## src/rtl/mult_pkg.sv

```systemverilog
`default_nettype none
// ============================================================================
// mult_pkg : shared types and round-robin pick helper for mult_mod sharing
// Rev 1.0
// ============================================================================
package mult_pkg;

    localparam int unsigned Q         = 7681;
    localparam int unsigned N_REQ_MAX = 8;
    localparam int unsigned REQ_ID_W  = $clog2(N_REQ_MAX);

    typedef logic [REQ_ID_W-1:0] req_id_t;

    typedef struct packed {
        logic    vld;
        req_id_t id;
    } tag_t;

    typedef struct packed {
        logic    found;
        req_id_t id;
    } pick_t;

    // Scan descending so the last hit written is the nearest one after ptr.
    function automatic pick_t rr_pick(input logic [N_REQ_MAX-1:0] valid,
                                      input req_id_t              ptr,
                                      input int unsigned          n);
        pick_t   r;
        req_id_t idx;
        r = '0;
        for (int k = N_REQ_MAX; k >= 1; k--) begin
            if (k <= int'(n)) begin
                idx = req_id_t'((int'(ptr) + k) % int'(n));
                if (valid[idx]) begin
                    r.found = 1'b1;
                    r.id    = idx;
                end
            end
        end
        return r;
    endfunction

endpackage
`default_nettype wire

```

## src/rtl/rr_arbiter.sv

```systemverilog
`default_nettype none
// ============================================================================
// rr_arbiter : combinational round-robin grant with registered last-winner ptr
// Rev 1.0
// ============================================================================
module rr_arbiter
    import mult_pkg::*;
#(
    parameter int unsigned N_REQ = 4
)(
    input  logic             clk,
    input  logic             rst_n,
    input  logic [N_REQ-1:0] i_valid,
    input  logic             i_en,
    output logic [N_REQ-1:0] o_grant,
    output logic             o_grant_vld,
    output req_id_t          o_grant_id
);

    req_id_t                r_ptr;
    pick_t                  w_pick;
    logic [N_REQ_MAX-1:0]   w_valid;

    assign w_valid     = N_REQ_MAX'(i_valid);
    assign w_pick      = rr_pick(w_valid, r_ptr, N_REQ);
    assign o_grant_vld = i_en & w_pick.found;
    assign o_grant_id  = w_pick.id;
    assign o_grant     = o_grant_vld ? (N_REQ'(1) << w_pick.id) : '0;

    // A grant is always an accept, so the winner becomes the new pointer.
    always_ff @(posedge clk or negedge rst_n) begin
        if (!rst_n) begin
            r_ptr <= req_id_t'(N_REQ - 1);
        end else if (o_grant_vld) begin
            r_ptr <= w_pick.id;
        end
    end

endmodule
`default_nettype wire

```

## src/rtl/mult_mod_arbiter.sv

```systemverilog
`default_nettype none
// ============================================================================
// mult_mod_arbiter : shares one pipelined mult_mod among N_REQ requesters
// Rev 1.0
// ============================================================================
module mult_mod_arbiter
    import mult_pkg::*;
#(
    parameter int unsigned N_REQ    = 4,
    parameter int unsigned MULT_LAT = 3,
    parameter int unsigned WIDTH    = 13
)(
    input  logic                   clk,
    input  logic                   rst_n,
    input  logic [N_REQ-1:0]       req_valid,
    input  logic [N_REQ*WIDTH-1:0] req_a,
    input  logic [N_REQ*WIDTH-1:0] req_b,
    output logic [N_REQ-1:0]       req_ready,
    output logic [WIDTH-1:0]       mm_a,
    output logic [WIDTH-1:0]       mm_b,
    input  logic [WIDTH-1:0]       mm_prod,
    output logic [N_REQ-1:0]       rsp_valid,
    output logic [WIDTH-1:0]       rsp_data,
    input  logic                   quiesce,
    output logic                   idle
);

    logic    w_grant_vld;
    req_id_t w_grant_id;
    logic    w_in_flight;
    tag_t    r_tag [MULT_LAT];

    rr_arbiter #(
        .N_REQ       (N_REQ)
    ) u_rr_arbiter (
        .clk         (clk),
        .rst_n       (rst_n),
        .i_valid     (req_valid),
        .i_en        (~quiesce),
        .o_grant     (req_ready),
        .o_grant_vld (w_grant_vld),
        .o_grant_id  (w_grant_id)
    );

    // Operands stay at zero without a grant to keep the multiplier quiet.
    always_comb begin
        mm_a = '0;
        mm_b = '0;
        for (int i = 0; i < int'(N_REQ); i++) begin
            if (w_grant_vld && (w_grant_id == req_id_t'(i))) begin
                mm_a = req_a[i*WIDTH +: WIDTH];
                mm_b = req_b[i*WIDTH +: WIDTH];
            end
        end
    end

    always_ff @(posedge clk or negedge rst_n) begin
        if (!rst_n) begin
            for (int i = 0; i < int'(MULT_LAT); i++) begin
                r_tag[i] <= '0;
            end
        end else begin
            r_tag[0] <= {w_grant_vld, w_grant_id};
            for (int i = 1; i < int'(MULT_LAT); i++) begin
                r_tag[i] <= r_tag[i-1];
            end
        end
    end

    always_ff @(posedge clk or negedge rst_n) begin
        if (!rst_n) begin
            rsp_valid <= '0;
            rsp_data  <= '0;
        end else if (r_tag[MULT_LAT-1].vld) begin
            rsp_valid <= N_REQ'(1) << r_tag[MULT_LAT-1].id;
            rsp_data  <= mm_prod;
        end else begin
            rsp_valid <= '0;
        end
    end

    always_comb begin
        w_in_flight = 1'b0;
        for (int i = 0; i < int'(MULT_LAT); i++) begin
            w_in_flight = w_in_flight | r_tag[i].vld;
        end
    end

    assign idle = ~w_grant_vld & ~w_in_flight;

endmodule
`default_nettype wire

```

## config.mk

```make
export PLATFORM = ihp-sg13g2
export DESIGN_NAME = mult_mod_arbiter
export DESIGN_NICKNAME = d
export VERILOG_FILES = /design/src/rtl/mult_pkg.sv /design/src/rtl/rr_arbiter.sv /design/src/rtl/mult_mod_arbiter.sv
export SDC_FILE = /design/constraint.sdc
export NUM_CORES = 1
export LEC_CHECK = 0
export BUFFER_PORTS_ARGS = -buffer_cell sg13g2_buf_2
export CAP_MARGIN = 5
export CORE_MARGIN = 25
export CORE_UTILIZATION = 44
export DETAILED_ROUTE_END_ITERATION = 10
export HOLD_SLACK_MARGIN = 0.12
export PLACE_DENSITY = 0.82
export SYNTH_ARGS = -nofsm -noshare
export SYNTH_HDL_FRONTEND = slang
export SYNTH_HIERARCHICAL = 1
export SYNTH_SLANG_ARGS = --single-unit
```

## constraint.sdc

```tcl
create_clock -name clk -period 2.6 [get_ports clk]
set_input_delay 0.78 -clock clk [delete_from_list [all_inputs] [get_ports clk]]
set_output_delay 0.78 -clock clk [all_outputs]
set_load 0.005 [all_outputs]
```

==> results of run 1 <==
==> sequential cells by signal (all words and copies together), names as in the netlist <==
signal and cells:
rsp_data 13, r_tag 12, rsp_valid 4, u_rr_arbiter/r_ptr 2
==> how the worst max path moves through the flow <==
stage	from	end	slack, ps	depth (start not counted)
detailed placement	req_valid[0]	mm_b[6]	-30	9
finish	req_valid[1]	mm_a[6]	30	10
global placement	req_valid[0]	mm_b[6]	-2	9
floorplan	req_valid[0]	mm_b[10]	200	7
global route	req_valid[1]	mm_a[5]	-50	10
CTS	req_valid[0]	mm_a[12]	7	11
==> power by group <==
group	switching (uW)	total, uW	internal (uW)
Combinational	228	569	340
Sequential	21.6	737	715
Clock	101	228	127
Total	351	1530	1180
==> cells by family (layout without fill, tap and decap cells) <==
family / Yosys count / after routing
mux: 40 / 40
other cells: 1 / 1
simple gates: 79 / 79
compound gates: 58 / 58
flops: 31 / 31
buf+inv: 21 / 228
==> worst reg2reg max path: cells and delay by family, from the launching register on <==
kind | cells | stage delay (ps)
AND/OR/NAND/NOR | 1 | 100
AO/OA/AOI/OAI | 2 | 260
flip-flops | 1 | 220
buffers and inverters | 2 | 280
==> placed cells by master, fill, tap and decap left out <==
master	netlist	layout
a21o_1	1	1
a21oi_1	28	26
a21oi_2	0	2
a221oi_1	1	1
and2_1	1	1
and3_1	1	1
buf_1	1	21
buf_16	5	2
buf_2	1	175
buf_4	7	17
buf_8	4	9
dfrbpq_1	31	31
inv_1	3	3
inv_2	0	1
mux2_1	40	40
nand2_1	2	2
nand2b_1	29	29
nand2b_2	1	1
nand3b_1	2	2
nor2_1	9	9
nor2b_1	28	27
nor2b_2	1	2
nor3_1	2	2
nor4_1	2	2
o21ai_1	28	28
or2_1	1	1
tielo	1	1
==> through the flow <==
stage                     area, sq um  hold slack, ps  total power (uW)
after floorplan                  3963           183.6              1092
after global placement           5427           183.7              1217
after detailed placement         5427           184.2              1235
after CTS                        5590           193.9              1476
after global routing             5835           194.7              1612
final                            5835           193.5              1534
==> routing by layer <==
metal | wire, microns | share of wire [%]
Metal2 | 7498 | 58
Metal3 | 4935 | 38
Metal4 | 418 | 3.3
Metal5 | 0 | 0
==> area by class of cell <==
cell class	count	area (sq um)
Tie cell	1	7.258
Clock buffer	9	130.6
Clock inverter	1	5.443
Multi-Input combinational cell	177	1996
Fill cell	460	2700
Inverter	3	18.14
Timing Repair Buffer	215	2159
Sequential cell	31	1519
==> what timing repair did <==
action / in CTS / in global routing
endpoints found under the setup margin: 12 / 26
resized for setup: 3 / 28
setup buffers: 2 / 6
pin swaps: 0 / 4
==> flow_summary.toml, run 1 <==
[worst_setup_path]
cpPeakStageDelay_ps = 180
r2r-end = "u_rr_arbiter/r_ptr[1]$_DFFE_PN1P_"
critical_path.top_delay_family = "buffers and inverters"
worstSetupEndpointType = "primary output"
crit_path_cell_trace = "buf_16, or2_1, a221oi_1, buf_2, buf_8, buf_1, mux2_1, nand2b_1, o21ai_1, buf_2"
crit_slowest_cell = "a221oi_1"
crit_type = "primary input to primary output"
rrSetupSlack_ps = 1620
critical_path_buf_inv_count = 5
rr_startpoint = "u_rr_arbiter/r_ptr[0]$_DFFE_PN1P_"
path_common_cell = "buf_2"
crit_fanout = 6
startpoint_type = "primary input"
cp.arrival_ps = 1790
critical_path_required_ps = 1820
r2r_cells = 5

[grt]
grt_util_metal2_pct = 21.89
grt_use_total_pct = 7.956
gr-total-overflow = 0
antenna_found_initial = 0
first_global_vias = 2284
grt-busiest-layer = "Metal2"
grt_first_pass_wirelength_microns = 17930
grt_max_degree = 9
grt.metal4_usage_pct = 0
gr-usage-metal3_pct = 11.19

[worst_hold_path]
min-delay-start = "r_tag[8]$_DFF_PN0_"
hold_end = "r_tag[4]$_DFF_PN0_"
hold_class = "flip-flop to flip-flop"
hold_path_depth = 0

[synth]
avgSynthCellArea_sq_um = 17.23
syn-instance-count = 230
yosysUniqueCellTypes = 25
synthSimpleGateAreaFrac_pct = 18.18
synth-xor-area-share_pct = 0
ys_top_cells_by_count = "mux2_1 (40), dfrbpq_1 (31), nand2b_1 (29)"
synth_compound_area_share_pct = 13.51
synth_ff_type = "dfrbpq_1"
ys_seq_area_share_pct = 38.32
ys_seq_elements = 31
syn_area_sq_um = 3963
muxShareOfSynthArea_pct = 18.32
ys_warn_count = 4
yosysMostFrequentCell = "mux2_1"
synth.net_count = 354
synth_top_area_share_pct = 38.32
synth_area_leaders = "dfrbpq_1 (38%), mux2_1 (18%), nand2b_1 (6.6%)"
yosys.area.top_type = "dfrbpq_1"
synth_comb_area_leader = "multiplexers"

[floorplanning]
start_util_pct = 46.43
rows = 24
core_region_area_sq_um = 8535
tap_cells = 0
io_pins = 172
die-area_sq_um = 21000
dieHeight_microns = 144.9
die_w_microns = 144.9

[routing]
drc = 0
detail-route-antenna-nets = 0
vias = 2283
wire_per_inst_microns = 29.41
first_iter_violations = 159
dr.pass1.iters = 4
wl_microns = 12850
vias_per_cell = 5.224

[timing]
fmax_mhz = 389.5
final_hold_viol_count = 0
maxSlewViolCount = 0
fin_tns_setup_ps = 0
rsz0062_at_grt = "yes"
skew_ps = 2.866
worst_pin_slew_ps = 225.9
fin_ws_ps = 32.32
drv_fanout = 0
setup_violations = 0
fin_crit_sh_pct = 98.76
slew-limit-headroom_pct = 90.99
fin_crit_ps = 2568

[clocking]
htreeDepth = 3
clockBufferDepth = 2
cts_root_buf = "buf_4"
cts_hold_buf = 0
cts.sinks = 31
cts_tree = "built"
clk_pin_slew_ps = 30
clk_latency_ps = 210
cts_made_buffers = 9

[job]
cap_violations = 0

[placed_design]
io_buffers = 171
gp_congestion = 0.6218
dp_slack_ps = -33.28
dpl.hpwl_microns = 11140
placed_cells = 419

[final_layout]
fin_util_pct = 68.37
layoutNonFillerInstCount = 437
fin_nets = 562
drive_gt1_share_pct = 47.83
n_antenna_cell = 0
area_delta_synth_final_pct = 47.25

[power_and_ir_drop]
ir_drop_mv = 1.414
p_per_area_nw_per_um2 = 262.8
p_leak_uw = 0.2120

[run_status]
status = "finished, final reports clean"
(Power assumes the default switching activity.)
==> run 2: changes to the inputs <==
Settings changed: ABC_AREA from default to 1, ABC_CLOCK_PERIOD_IN_PS from default to 2600, CORE_UTILIZATION 44 to 45, PLACE_DENSITY 0.82 to 0.79.
==> run 2 against run 1 <==
Effect of this change: highest routed layer is now Metal5; first-iteration DRC count grew 50%; global-route usage increased by 0.35 points; utilization is 4.0 points higher; non-clock buffer count increased by 28; worst hold slack better by 1.4 ps; the flow now finishes with violations (setup timing); clock power is essentially flat; total power grew 87%; cell count up 45%; critical path type unchanged.
==> flow_summary.toml, run 2 <==
[run_status]
status = "finished, violations left"
violations = "setup timing"

[timing]
whs_ps = 194.9
final_hold_viol_count = 0
skew_ps = 1.874
rsz0062_at_grt = "yes"
fin_crit_ps = 2720
setup_violations = 26
slew-limit-headroom_pct = 90.82
fin_crit_sh_pct = 104.6
drv_fanout = 0
fin_tns_setup_ps = -1615
maxSlewViolCount = 0
worst_pin_slew_ps = 230.2
fin_ws_ps = -120.5
fmax_mhz = 367.6

[floorplanning]
io_pins = 172
rows = 27
tap_cells = 0
dieHeight_microns = 154.0
die-area_sq_um = 23710
die_w_microns = 154.0
start_util_pct = 46.20
core_region_area_sq_um = 10530

[clocking]
cts_hold_buf = 0
htreeDepth = 3
cts_made_buffers = 9
cts_root_buf = "buf_4"
clockBufferDepth = 2
clk_pin_slew_ps = 30
cts_tree = "built"
clk_latency_ps = 210
cts.sinks = 31

[power_and_ir_drop]
clkPwrFrac_pct = 7.8
p_sw_share_pct = 36.44
p_leak_uw = 0.2513
switchingPower_uw = 1046
power_frac_seq_pct = 29.7
p_comb_share_pct = 62.5
p_per_area_nw_per_um2 = 376.5
ir_drop_mv = 9.018
intPower_uw = 1824

[final_layout]
fin_nets = 758
drive_gt1_share_pct = 51.03
regMostFlops = "rsp_data"
largest_reg_flops = 13
layoutNonFillerInstCount = 633
fin_util_pct = 72.37
top_regs = "rsp_data: 13 flops, r_tag: 12 flops, rsp_valid: 4 flops"
n_antenna_cell = 0
fin_area_sq_um = 7622
area_delta_synth_final_pct = 56.64
final_cell_mix = "buf_2 (173), inv_1 (88), nor2_1 (53), nor3_2 (47), buf_1 (40)"
final_common_cell = "buf_2"

[placed_design]
dpl.hpwl_microns = 12720
gp_congestion = 0.6247
placed_cells = 607
io_buffers = 171
post_dp_cell_area_sq_um = 6635

[synth]
ys_top_cells_by_count = "inv_1 (92), nor3_1 (78), nor2_1 (54), nand2_1 (39), dfrbpq_1 (31)"
yosysUniqueCellTypes = 29
avgSynthCellArea_sq_um = 12.07
synth.net_count = 527
syn_area_sq_um = 4866
ys_warn_count = 4
synth_ff_type = "dfrbpq_1"
yosysMostFrequentCell = "inv_1"
yosys.area.top_type = "dfrbpq_1"
ys_seq_elements = 31
synth_top_area_share_pct = 31.21
syn-instance-count = 403
ys_seq_area_share_pct = 31.21
synth_area_leaders = "dfrbpq_1 (31%), nor3_1 (15%), inv_1 (10%)"

[grt]
gr-total-overflow = 0
grt_first_pass_wirelength_microns = 22060
first_global_vias = 3157
grt_use_total_pct = 8.307
grt_max_degree = 9
antenna_found_initial = 0

[job]
cap_violations = 0

[routing]
detail-route-antenna-nets = 0
wl_metal4_microns = 776
dr.pass1.iters = 4
routed-wl-metal3_microns = 7014
wl_metal2_microns = 7858
first_iter_violations = 239
top_layer_used = "Metal5"
vias_per_cell = 5.122
drc = 0
vias = 3242
wl_microns = 15660
wire_per_inst_microns = 24.74

[worst_setup_path]
r2r_cells = 15
rrSetupSlack_ps = 1110
crit_type = "primary input to primary output"
crit_fanout = 7
startpoint_type = "primary input"
critical_path_required_ps = 1820
cp.arrival_ps = 1940
worstSetupEndpointType = "primary output"

[worst_hold_path]
hold_path_depth = 0
hold_class = "flip-flop to flip-flop"
## run 2: worst paths after layout
check,start,endpoint
worst max-delay path,req_valid[3],mm_b[2]
worst max register to register,u_rr_arbiter/r_ptr[0]$_DFFE_PN1P_,u_rr_arbiter/r_ptr[0]$_DFFE_PN1P_
worst min-delay path,r_tag[4]$_DFF_PN0_,r_tag[0]$_DFF_PN0_
max in group asynchronous,rst_n,rsp_data[12]$_DFFE_PN0P_
min in group asynchronous,rst_n,rsp_data[1]$_DFFE_PN0P_
worst min register to register,r_tag[4]$_DFF_PN0_,r_tag[0]$_DFF_PN0_
## run 2: timing repair
action / in CTS / in global routing
setup buffers: 13 / 7
gates resized for setup: 61 / 32
pin swaps: 8 / 6
endpoints found under the setup margin: 26 / 27
## run 2: routing by layer
| metal | GRT usage (%) | up-vias |
|---|---|---|
| Metal5 | 0 | - |
| Metal4 | 0.3651 | 2 |
| Metal3 | 13.27 | 115 |
| Metal2 | 20.45 | 1432 |
| Metal1 | - | 1693 |
## run 2: layout make-up
| cell class | count | area [sq um] |
|---|---|---|
| fillers | 474 | 2910 |
| multi-input cells | 252 | 2760 |
| repair buffers | 243 | 2625 |
| flip-flops and latches | 31 | 1519 |
| inverters | 96 | 575.2 |
| clock buffers | 9 | 130.6 |
| tie cells | 1 | 7.258 |
| clock inverters | 1 | 5.443 |
## run 2: metrics by stage
step | power, uW | setup slack, ps
5_1_grt | 3047 | -199.5
4_1_cts | 2754 | -55.76
3_5_place_dp | 2263 | -114.0
2_1_floorplan | 1714 | 157.1
6_report | 2870 | -120.5
3_3_place_gp | 2229 | -39.56
## run 2: cells by family after synthesis
kind of cell,count (synthesis),share of synthesized area [%]
AO/OA/AOI/OAI,5,1.119
XOR/XNOR,2,0.5966
buffers and inverters,119,19.72
flip-flops,31,31.21
multiplexers,13,4.847
other,1,0.1491
AND/OR/NAND/NOR,232,42.36
## run 2: critical path, cell delays in order
cell and delay (ps):
buf_8 60, nand2_2 50, nand2_2 70, buf_1 80, buf_1 60, nor2_1 80, a21oi_2 130, nand2_2 80
buf_4 120, buf_4 120, nor3_1 50, nor2_1 80, nand2_1 80, buf_2 90
## run 2: power groups by stage
| stage | Sequential [uW] | Clock (uW) | Combinational [uW] |
|---|---|---|---|
| after floorplan | 837 | 0 | 877 |
| after global placement | 852 | 0 | 1380 |
| after detailed placement | 857 | 0 | 1410 |
| after CTS | 852 | 231 | 1670 |
| after global routing | 860 | 250 | 1940 |
| final | 852 | 225 | 1790 |
==> run 3: changes to the inputs <==
Settings changed: ABC_CLOCK_PERIOD_IN_PS 2600 to 3100.
Clock period 2.6 ns to 3.1 ns, I/O delays scaled along.
==> run 3 against run 2 <==
Effect of this change: the flow now finishes without violations; clock power down 15%; critical endpoint unchanged; via count shrank 7.4%; die area did not move; highest routed layer is now Metal4; first-iteration DRC count is 24% lower; routed wire length decreased by 9.9%; sequential power shrank 17%.
==> flow_summary.toml, run 3 (synthesis results as in run 2) <==
[clocking]
cts_tree = "built"
cts_root_buf = "buf_4"
cts_hold_buf = 0
htreeDepth = 3
cts_made_buffers = 9
clk_pin_slew_ps = 40
clockBufferDepth = 2
clk_latency_ps = 210
cts.sinks = 31

[floorplanning]
die_w_microns = 154.0
core_region_area_sq_um = 10530
tap_cells = 0
rows = 27
dieHeight_microns = 154.0
io_pins = 172
start_util_pct = 46.20
die-area_sq_um = 23710

[placed_design]
placed_cells = 588
gp_congestion = 0.6351
dpl.hpwl_microns = 12390
dp_slack_ps = 32.39
io_buffers = 171
post_dp_cell_area_sq_um = 6325

[timing]
slew-limit-headroom_pct = 91.65
skew_ps = 3.053
fin_crit_sh_pct = 97.36
setup_violations = 0
fin_ws_ps = 81.99
drv_fanout = 0
fin_tns_setup_ps = 0
final_hold_viol_count = 0
fin_crit_ps = 3018
worst_pin_slew_ps = 209.5
whs_ps = 191.6
rsz0062_at_grt = "yes"
fmax_mhz = 331.3
maxSlewViolCount = 0

[worst_setup_path]
rr_startpoint = "u_rr_arbiter/r_ptr[0]$_DFFE_PN1P_"
path_common_cell = "nand2_2"
critical_path_required_ps = 2170
crit_start = "req_valid[1]"
cp.arrival_ps = 2090
crit_type = "primary input to primary output"
r2r_cells = 10
crit_fanout = 8
startpoint_type = "primary input"
cpPeakStageDelay_ps = 130
crit_path_cell_trace = "buf_2, inv_1, nand2_1, nand2_2, nand2_1, nand2_2, nand2_2, nand3_1, nand2_2, nand2_2, buf_4, buf_2, nor3_1, nor2_1, nand2_1, buf_2"
r2r-end = "u_rr_arbiter/r_ptr[1]$_DFFE_PN1P_"
worstSetupEndpointType = "primary output"
crit_end = "mm_b[2]"
crit_slowest_cell = "nor3_1"
rrSetupSlack_ps = 1780

[final_layout]
area_delta_synth_final_pct = 35.38
n_antenna_cell = 0
final_cell_mix = "buf_2 (185), inv_1 (92), nor3_1 (69), nor2_1 (54), nand2_1 (38)"
layoutNonFillerInstCount = 601
final_common_cell = "buf_2"
regMostFlops = "rsp_data"
fin_area_sq_um = 6588
largest_reg_flops = 13
top_regs = "rsp_data: 13 flops, r_tag: 12 flops, rsp_valid: 4 flops"
drive_gt1_share_pct = 43.76
fin_nets = 726

[worst_hold_path]
hold_class = "flip-flop to flip-flop"

[power_and_ir_drop]
p_per_area_nw_per_um2 = 299.4
p_leak_uw = 0.2860
ir_drop_mv = 2.930

[job]
cap_violations = 0

[grt]
grt_max_degree = 9
gr-total-overflow = 0
grt_first_pass_wirelength_microns = 20400
grt_use_total_pct = 7.679
antenna_found_initial = 0
first_global_vias = 3026

[routing]
wire_per_inst_microns = 23.48
drc = 0
first_iter_violations = 181
dr.pass1.iters = 4
vias_per_cell = 4.997
wl_microns = 14110
vias = 3003
detail-route-antenna-nets = 0

[run_status]
status = "finished, final reports clean"
## run 3: cell count changes in the layout (fill, tap and decap cells not counted), sizes merged
cell,change
buf,-32
## run 3: power breakdown
group / internal (uW) / switching [uW] / total, uW
Sequential: 671 / 36.3 / 707
Combinational: 473 / 601 / 1070
Clock: 107 / 83.9 / 191
## run 3: final cells by class
type	instances	area [sq um]
sequential	31	1519
inverter	96	546.1
multi-input combinational	252	2455
clock inverter	1	5.443
tie	1	7.258
fill	596	3945
timing repair buffer	211	1925
clock buffer	9	130.6
## run 3: routing by layer
layer	wire [microns]	track usage (%)
Metal5	0	0
Metal3	6577	12.90
Metal4	514	0
Metal2	7017	18.41
## run 3: worst min path at each step
stage                                   from                 end  slack [ps]  cells past startpoint
final                     r_tag[4]$_DFF_PN0_  r_tag[0]$_DFF_PN0_         190                      0
after global routing      r_tag[5]$_DFF_PN0_  r_tag[1]$_DFF_PN0_         200                      0
after CTS                 r_tag[4]$_DFF_PN0_  r_tag[0]$_DFF_PN0_         190                      0
after detailed placement  r_tag[5]$_DFF_PN0_  r_tag[1]$_DFF_PN0_         190                      0
after global placement    r_tag[8]$_DFF_PN0_  r_tag[4]$_DFF_PN0_         180                      0
after floorplan           r_tag[4]$_DFF_PN0_  r_tag[0]$_DFF_PN0_         180                      0
## run 3: worst max-delay path: cells and delay by family
| family | cells | cell delay [ps] |
|---|---|---|
| buffers and inverters | 5 | 400 |
| AND/OR/NAND/NOR | 11 | 750 |
## run 3: repair_timing
item / CTS / global route
setup endpoints to repair: 0 / 25
setup buffers: 0 / 3
resized for setup: 0 / 22
## run 3: through the flow
| stage | power (uW) | util [%] |
|---|---|---|
| floorplan | 1438 | - |
| global placement | 1714 | 60.05 |
| detailed placement | 1730 | 60.05 |
| CTS | 1925 | 61.34 |
| global route | 2115 | 62.55 |
| finish | 1972 | 62.55 |
